**src/rtl/down_counter_sequencer.sv**
```systemverilog
// Load/run/pause/abort sequencer for a loadable down counter.
// Optional macro DOWN_COUNTER_AUTO_RELOAD_EN: periodic reload instead of DONE.
module down_counter_sequencer #(
    parameter int WIDTH = 3
) (
    input  logic             CLK,
    input  logic             not_RST,
    input  logic             start,
    input  logic [WIDTH-1:0] load_val,
    input  logic             pause,
    input  logic             abort,
    input  logic             ack,
    output logic [WIDTH-1:0] count,
    output logic             busy,
    output logic             done,
    output logic             tc
);

    typedef enum logic [1:0] {
        IDLE  = 2'd0,
        COUNT = 2'd1,
        DONE  = 2'd2
    } state_t;

    localparam logic [WIDTH-1:0] ZERO = '0;
    localparam logic [WIDTH-1:0] ONE  = WIDTH'(1);

    state_t state;

`ifdef DOWN_COUNTER_AUTO_RELOAD_EN
    logic [WIDTH-1:0] reload;
`endif

    always_ff @(posedge CLK) begin
        if (!not_RST) begin
            state <= IDLE;
            count <= ZERO;
            tc    <= 1'b0;
`ifdef DOWN_COUNTER_AUTO_RELOAD_EN
            reload <= ZERO;
`endif
        end else begin
            tc <= 1'b0;
            // abort wins over every state action, but IDLE ignores it
            if (abort && (state != IDLE)) begin
                state <= IDLE;
                count <= ZERO;
            end else begin
                unique case (state)
                    IDLE: begin
                        if (start) begin
`ifdef DOWN_COUNTER_AUTO_RELOAD_EN
                            reload <= load_val;
`endif
                            if (load_val == ZERO) begin
                                count <= ZERO;
                                tc    <= 1'b1;
                                state <= DONE;
                            end else begin
                                count <= load_val;
                                state <= COUNT;
                            end
                        end
                    end
                    COUNT: begin
                        if (!pause) begin
                            if (count > ONE) begin
                                count <= count - ONE;
                            end else begin
                                tc <= 1'b1;
`ifdef DOWN_COUNTER_AUTO_RELOAD_EN
                                count <= reload;
`else
                                count <= ZERO;
                                state <= DONE;
`endif
                            end
                        end
                    end
                    DONE: begin
                        count <= ZERO;
                        if (ack) begin
                            state <= IDLE;
                        end
                    end
                    default: begin
                        state <= IDLE;
                        count <= ZERO;
                    end
                endcase
            end
        end
    end

    assign busy = (state == COUNT);
    assign done = (state == DONE);

endmodule
```
**config.mk**
```make
export PLATFORM = asap7
export DESIGN_NAME = down_counter_sequencer
export DESIGN_NICKNAME = d
export VERILOG_FILES = /design/src/rtl/down_counter_sequencer.sv
export SDC_FILE = /design/constraint.sdc
export NUM_CORES = 1
export LEC_CHECK = 0
export BUFFER_PORTS_ARGS = -buffer_cell BUFx2_ASAP7_75t_R
export CAP_MARGIN = 40
export CORE_AREA = 1 1 5.1 5.3
export CORNER = BC
export DETAILED_ROUTE_END_ITERATION = 8
export DIE_AREA = 0 0 6.1 6.3
export GPL_TIMING_DRIVEN = 0
export HOLD_SLACK_MARGIN = 5.0
export PLACE_DENSITY_LB_ADDON = 0.25
export RECOVER_POWER = 100
export SYNTH_ARGS = -nofsm -noshare
export SYNTH_HDL_FRONTEND = slang
export SYNTH_SLANG_ARGS = --single-unit
```
**constraint.sdc**
```tcl
# times in ps, capacitances in fF
create_clock -name CLK -period 170 [get_ports CLK]
set_input_delay 17 -clock CLK [delete_from_list [all_inputs] [get_ports CLK]]
set_output_delay 17 -clock CLK [all_outputs]
set_load 10 [all_outputs]
```
; ---- Yosys cells after proc, flatten, opt, wreduce, memory -nomap -nowiden
; Index checks and enable logic that the tools add are counted.
[totals]
reg_bits = 6
out_inout_bits = 6
wordCells = 35
[op_classes]
add_sub_neg = 1
n_lt_le_gt_ge = 1
n_eq_ne = 6
muxes = 16
n_bitwise = 1
reduce_logical = 7
[ops]
columns = cell, n
row1 = $mux 3, 4
row2 = $mux 2, 5
row3 = $ne 2x2->1 const B, 4
row4 = $pmux 2 s3, 1
row5 = $pmux 3 s2, 1
row6 = $mux 1, 4
row7 = $reduce_and 4->1, 1
row8 = $gt 3x1->1 const B, 1
row9 = $logic_not 3->1, 1
row10 = $sub 3x1->3 const B, 1
row11 = $eq 2x1->1 const B, 1
row12 = $eq 2x2->1 const B, 1
row13 = $logic_not 2->1, 1
row14 = $pmux 1 s2, 1
row15 = $reduce_and 2->1, 1
row16 = $reduce_bool 2->1, 1
row17 = $reduce_or 2->1, 1
row18 = $logic_and 1x1->1, 1
row19 = $not 1->1, 1

; ---- Longest topological paths before layout
; Gate-level depths: netlist of run 1.
[logic_depth]
ltp_word = 4
depth_mapped = 5

; ---- Worst setup path before layout of run 1
; No wires, ideal clock.
[synth_timing]
path_kind = flip-flop to flip-flop
startpoint = register state[0]
endpoint = register count[0]
arrival_ps = 147.9
required_time_ps = 154.7
path_slack_ps = 6.8
path_stages_with_launch = 6
path_cell_list = DFFHQNx1 -> INVx5 -> AND2x4 -> OA21x2 -> AO221x1 -> OA211x2
[synth_between]
elab_chain_cells = 3
elab_cells_between_ends = 9
[synth_lines]
columns = element, line
row1 = from (decl), 28  ; state_t state;
row2 = from (signal assigned), 36  ; state <= IDLE;
row3 = from (signal assigned), 46  ; state <= IDLE;
row4 = from (signal assigned), 58  ; state <= DONE;
row5 = $eq 2x1->1 *, --
row6 = named net busy, 14  ; output logic busy,
row7 = $ne 2x2->1 (no source line), --
row8 = $reduce_and 2->1 (no source line), --
row9 = to (signal assigned), 60  ; count <= load_val;
row10 = to (signal assigned), 68  ; count <= count - ONE;
row11 = to (decl), 13  ; output logic [WIDTH-1:0] count,
; The timed path passes the listed nets; every way through them passes the cells marked *.
; A chain may end at the register's enable or synchronous reset.

; ---- Final worst setup path of run 1
[layout_timing]
startpoint = register state[0]
endpoint = output busy
[layout_between]
elab_chain_cells = 1
[layout_lines]
columns = element, line
row1 = $eq 2x1->1, 95  ; assign busy = (state == COUNT);
row2 = to (decl), 14
; No other way between the ends.

==> results of run 1 <==
[kinds of logic after synthesis]
group	Yosys count	synth area share [%]
AO/OA/AOI/OAI	16	31.2
buffers and inverters	11	10.1
flip-flops	6	30.9
AND/OR/NAND/NOR	16	27.8
[power breakdown]
| part | total, mW | internal, mW | switching (mW) | leakage, nW |
|---|---|---|---|---|
| Sequential | 0.0933 | 0.0768 | 0.0164 | 0.977 |
| Clock | 0.0433 | 0.0235 | 0.0198 | 0.130 |
| Combinational | 0.186 | 0.0783 | 0.108 | 3.49 |
[what timing repair did]
| item | 4_1_cts | 5_1_grt |
|---|---|---|
| resized for setup | 0 | 1 |
| hold buffers | 0 | 0 |
| setup endpoints to repair | 0 | 1 |
[worst max-delay path: stages, from the launching register on]
cell	delay, ps
DFFHQNx1_ASAP7_75t_R	57
INVx5_ASAP7_75t_R	15
AND2x2_ASAP7_75t_R	20
BUFx2_ASAP7_75t_R	27
[cells in the mapped netlist, drive strengths merged]
| library cell | count |
|---|---|
| AO32 | 3 |
| OAI21 | 3 |
| AO21 | 1 |
| AO221 | 1 |
| AND4 | 3 |
| NOR2 | 2 |
| DFFHQN | 6 |
| OA21 | 7 |
| BUF | 1 |
| AND2 | 5 |
| AND3 | 4 |
| INV | 10 |
| OA211 | 1 |
| NAND2 | 1 |
| OR3 | 1 |
[metrics by stage]
stage / instance area (um^2) / std cells
6_report: 7.73 / 96
5_1_grt: 7.73 / 96
4_1_cts: 7.77 / 96
3_5_place_dp: 7.55 / 93
3_3_place_gp: 7.55 / 93
2_1_floorplan: 5.66 / 49
[path summary, 6_finish.rpt]
kind,start,cells after the start,to,slack (ps)
max reg2reg,state[0],5,count[0],9
max,state[0],3,busy,6
min reg2reg,state[1],2,tc,57
min,ack,3,state[1],9
[flip-flops by register name, indices dropped and copies added (netlist names)]
signal,flops
tc,1
count,3
state,2
[metal layers]
layer	GRT usage, %	up-vias	share of wire, %
M2	9.85	256	42
M1	-	206	-
M7	0	-	0
M4	1.26	7	5.7
M6	0	0	0
M3	7.65	23	44
M5	3.81	0	7.4
[area by class of cell]
class / count / area (um^2)
buffer: 1 / 0.0875
clock buffer: 3 / 0.219
fill: 105 / 8.68
inverter: 10 / 0.496
multi-input combinational: 32 / 3.28
sequential: 6 / 1.75
tap: 30 / 0.875
timing repair buffer: 14 / 1.02
==> reports/metrics.yaml, run 1 <==
power:
  power-per-cell-area_nw_per_um2: 41700
  p_leak_nw: 4.59
  power.ir.vdd_worst_v: 0.00782
  total_power_uw: 322
global_routing:
  gr-usage-all-layers_pct: 4.54
  maximum_number_of_pins_on_one_net_before_global_route_repair: 11
  first_global_vias: 517
  gr-total-overflow: 0
  first_pass_grt_wire_length_um: 216
worst_setup_path:
  timing.critical_path.from_type: "flip-flop"
  cp_max_fo: 7
  setup.worst_path.end_class: "output pin"
  timing.setup.critical_path_class: "reg -> out"
  worst-endpoint-arrival_ps: 147
  worst_ep_required_time_ps: 153
routing:
  route.final.wire_length_um: 122
  drt_first_iter_violations: 7
  detailroute.wirelength.m4_um: 7
  drc: 0
  m2Wirelength_um: 51
  wl_per_cell_um: 1.27
  dr_wl_m3_um: 54
  ant_nets_after_route: 0
  avgViaCountPerCell: 5.13
  dr_total_vias: 492
  firstDrtPassIters: 3
clocking:
  clockBufferDepth: 2
  clkLatencyLatePin_ps: 26
  cts_tree: "built"
  cts.repair_timing.setup_buffer_count: 0
  clkSlewWorstSetupHoldPaths_ps: 10
  clk_root_buffer_cell: "BUFx2_ASAP7_75t_R"
  cts_inserted_buffers: 3
  numClockSinks: 6
  cts_htree_levels: 1
synth:
  synth_cell_types: 18
  register_bit_count_reported_by_yosys: 6
  netlist_instances: 49
  synth_largest_type_area_fraction_pct: 30.9
  syn_avg_cell_area_um2: 0.115
  syn_area_um2: 5.66
  synth.yosys.seq_area_share_pct: 30.9
  synth_area_leader_cell: "DFFHQNx1_ASAP7_75t_R"
  yosys_warn_count: 1
  ys_top_cells_by_area: "DFFHQNx1_ASAP7_75t_R, OA21x2_ASAP7_75t_R, INVx1_ASAP7_75t_R, AND3x1_ASAP7_75t_R, AO32x1_ASAP7_75t_R"
  mappedNetlistNets: 58
sta:
  hold_slack_ps: 8.77
  final.setup.worst_slack_ps: 6.41
  finalHoldViolCount: 0
  fin_worst_skew_ps: 0.977
  worst-slew-pin-transition_ps: 56.0
  finalCritPeriodShare_pct: 96.2
  maxClockFrequency_mhz: 6110
  final-setup-viol-count: 0
  slew_viol_final: 0
  min_period_ps: 164
  grt_setup_unrepaired: "no"
  tns_ps: 0
  timing.max_slew.rel_slack_pct: 82.5
cells_and_area:
  nets: 77
  mostFrequentLayoutCell: "BUFx2_ASAP7_75t_R"
  drive_gt1_share_pct: 50.0
  final_util_pct: 47.1
  commonest_cells_after_routing_fill_and_taps_aside: "BUFx2_ASAP7_75t_R, INVx1_ASAP7_75t_R, OA21x2_ASAP7_75t_R"
  growth_of_design_area_from_synthesis_to_finish_pct: 36.6
  antenna_cells_inserted: 0
run:
  max_cap_violations: 0
die:
  chipHeight_um: 6.30
  num_io_pins: 15
  floorplan.die.width_um: 6.10
  core.rowCount: 15
  start_util_pct: 34.5
  floorplan.die_area_um2: 38.4
  design.core.area_um2: 16.4
placement:
  post-dp-hpwl_um: 102
  gp_routability_congestion: 0.457
  portBuffers: 14
  pre_cts_slack_ps: 4.14
worst_hold_path:
  hp-class: "in -> reg"
outcome:
  run_status: "finished clean"
Note: power is estimated with default switching activity, not from simulation.
==> run 2, diff against run 1 <==
==> constraint.sdc (replaced) <==
# times in ps, capacitances in fF
create_clock -name CLK -period 130 [get_ports CLK]
set_input_delay 13 -clock CLK [delete_from_list [all_inputs] [get_ports CLK]]
set_output_delay 13 -clock CLK [all_outputs]
set_load 10 [all_outputs]
==> run 2 against run 1 <==
Effect of this change: the flow now finishes with violations (setup timing); final area grew 16%; worst setup slack got worse by 24 ps; global-route usage is 0.058 points higher; sequential share of layout area shrank 2.9 points; sequential power grew 30%; die area stayed put; count of clock-buffer cells in the layout up 1.
==> reports/metrics.yaml, run 2 (synthesized netlist as in run 1, its figures left out) <==
worst_setup_path:
  path_cells: "BUFx3 -> NOR2x1 -> AO32x1 -> INVx1 -> AO32x1 -> AND2x2"
  setup.worst_path.end_class: "flip-flop"
  worst_ep_required_time_ps: 149
  timing.critical_path.mode_cell: "AO32x1_ASAP7_75t_R"
  timing.critical_path.from_type: "flip-flop"
  cp_max_fo: 5
  rrSetupSlack_ps: -17
  timing.setup.critical_path_class: "reg -> reg"
  reg2regPathDepth: 6
  crit_slowest_cell: "DFFHQNx2_ASAP7_75t_R"
  critical_path.max_stage_delay_ps: 49
  worst-endpoint-arrival_ps: 167
sta:
  finalHoldViolCount: 0
  tns_ps: -90.1
  grt_setup_unrepaired: "yes"
  slew_viol_final: 0
  final.setup.worst_slack_ps: -17.1
  fin_worst_skew_ps: 1.51
  maxClockFrequency_mhz: 6800
  finalCritPeriodShare_pct: 113
  timing.max_slew.rel_slack_pct: 89.2
  min_period_ps: 147
  worst-slew-pin-transition_ps: 34.7
  final-setup-viol-count: 8
placement:
  portBuffers: 14
  place_inst: 93
  pre_cts_slack_ps: -32.0
  post-dp-hpwl_um: 95
  gp_routability_congestion: 0.474
  post_dp_cell_area_um2: 7.60
clocking:
  cts_inserted_buffers: 3
  cts_tree: "built"
  cts_htree_levels: 1
  clockBufferDepth: 2
  clkSlewWorstSetupHoldPaths_ps: 11
  clk_root_buffer_cell: "BUFx2_ASAP7_75t_R"
  clkLatencyLatePin_ps: 28
  numClockSinks: 6
cells_and_area:
  max_flop_register: "count"
  mostFrequentLayoutCell: "BUFx2_ASAP7_75t_R"
  fill_cells: 107
  largest_reg_flops: 3
  commonest_cells_after_routing_fill_and_taps_aside: "BUFx2_ASAP7_75t_R, OA21x2_ASAP7_75t_R, INVx1_ASAP7_75t_R"
  nets: 84
  finalInstanceArea_um2: 8.95
  largest_registers: "count: 3 flops, state: 2 flops, tc: 1 flops"
  drive_gt1_share_pct: 62.2
  multiInputGateArea_um2: 3.40
  final_cells: 104
  sequential_cell_area_um2: 1.76
  growth_of_design_area_from_synthesis_to_finish_pct: 58.2
  antenna_cells_inserted: 0
routing:
  firstDrtPassIters: 2
  avgViaCountPerCell: 4.88
  detailroute.wirelength.m4_um: 14
  route.final.wire_length_um: 127
  ant_nets_after_route: 0
  dr_total_vias: 508
  m2Wirelength_um: 50
  highest_layer: "M5"
  wl_per_cell_um: 1.22
  drt_first_iter_violations: 18
  dr_wl_m3_um: 54
  drc: 0
global_routing:
  gr-usage-all-layers_pct: 4.60
  first_global_vias: 539
  first_pass_grt_wire_length_um: 213
  gr-total-overflow: 0
  maximum_number_of_pins_on_one_net_before_global_route_repair: 7
power:
  total_power_uw: 508
  p_leak_nw: 6.27
  power-per-cell-area_nw_per_um2: 56800
  power.ir.vdd_worst_v: 0.0140
die:
  start_util_pct: 34.5
  chipHeight_um: 6.30
  num_io_pins: 15
  floorplan.die.width_um: 6.10
  core.rowCount: 15
  design.core.area_um2: 16.4
  floorplan.die_area_um2: 38.4
worst_hold_path:
  hp-class: "in -> reg"
  whs_path_depth: 3
outcome:
  failed_checks: "setup timing"
  run_status: "finished, violations left"
run:
  max_cap_violations: 0
run 2: cell count changes in the layout (fill, tap and decap cells not counted), sizes merged:
cell,change
BUF,+8
run 2: per-layer routing:
metal	GRT usage, %	vias up
M3	7.49	29
M7	0	-
M4	2.64	7
M5	3.37	0
M6	0	0
M2	9.54	251
M1	-	221
run 2: cell type report:
type	count	area share, %
plain buffers	1	1.63
clock buffers	4	3.26
inverters	10	6.03
multi-input cells	32	37.9
flip-flops and latches	6	19.7
well taps	30	9.77
repair buffers	21	21.7
run 2: path summary, 6_finish.rpt:
kind / startpoint / endpoint
setup / recovery: state[0] / count[2]
hold / removal: load_val[2] / count[2]
setup reg to reg: state[0] / count[2]
hold reg to reg: count[2] / tc
run 2: timing repair:
action | CTS | global route
setup buffers | 5 | 1
pin swaps | 2 | 0
endpoints found under the setup margin | 8 | 8
hold buffers | 1 | 0
endpoints found under the hold margin | 1 | 0
gates resized for setup | 9 | 2
run 2: power by group:
part           switching, mW  total, mW  internal (mW)
Combinational          0.161      0.317          0.156
Clock                 0.0297     0.0702         0.0405
Sequential            0.0190      0.121          0.102
Total                  0.210      0.508          0.299
run 2: metrics by stage:
stage                     hold WS (ps)  utilization [%]
final                             11.6             54.6
after detailed placement          33.3             46.3
after global routing              11.3             54.6
after floorplan                   21.0                -
after CTS                         11.6             53.0
after global placement            33.7             46.3
run 2: critical path: cells and delay by family, from the launching register on:
| family | cells | cell delay, ps |
|---|---|---|
| flip-flops | 1 | 49 |
| buffers and inverters | 2 | 26 |
| AND/OR/NAND/NOR | 2 | 23 |
| AO/OA/AOI/OAI | 2 | 40 |
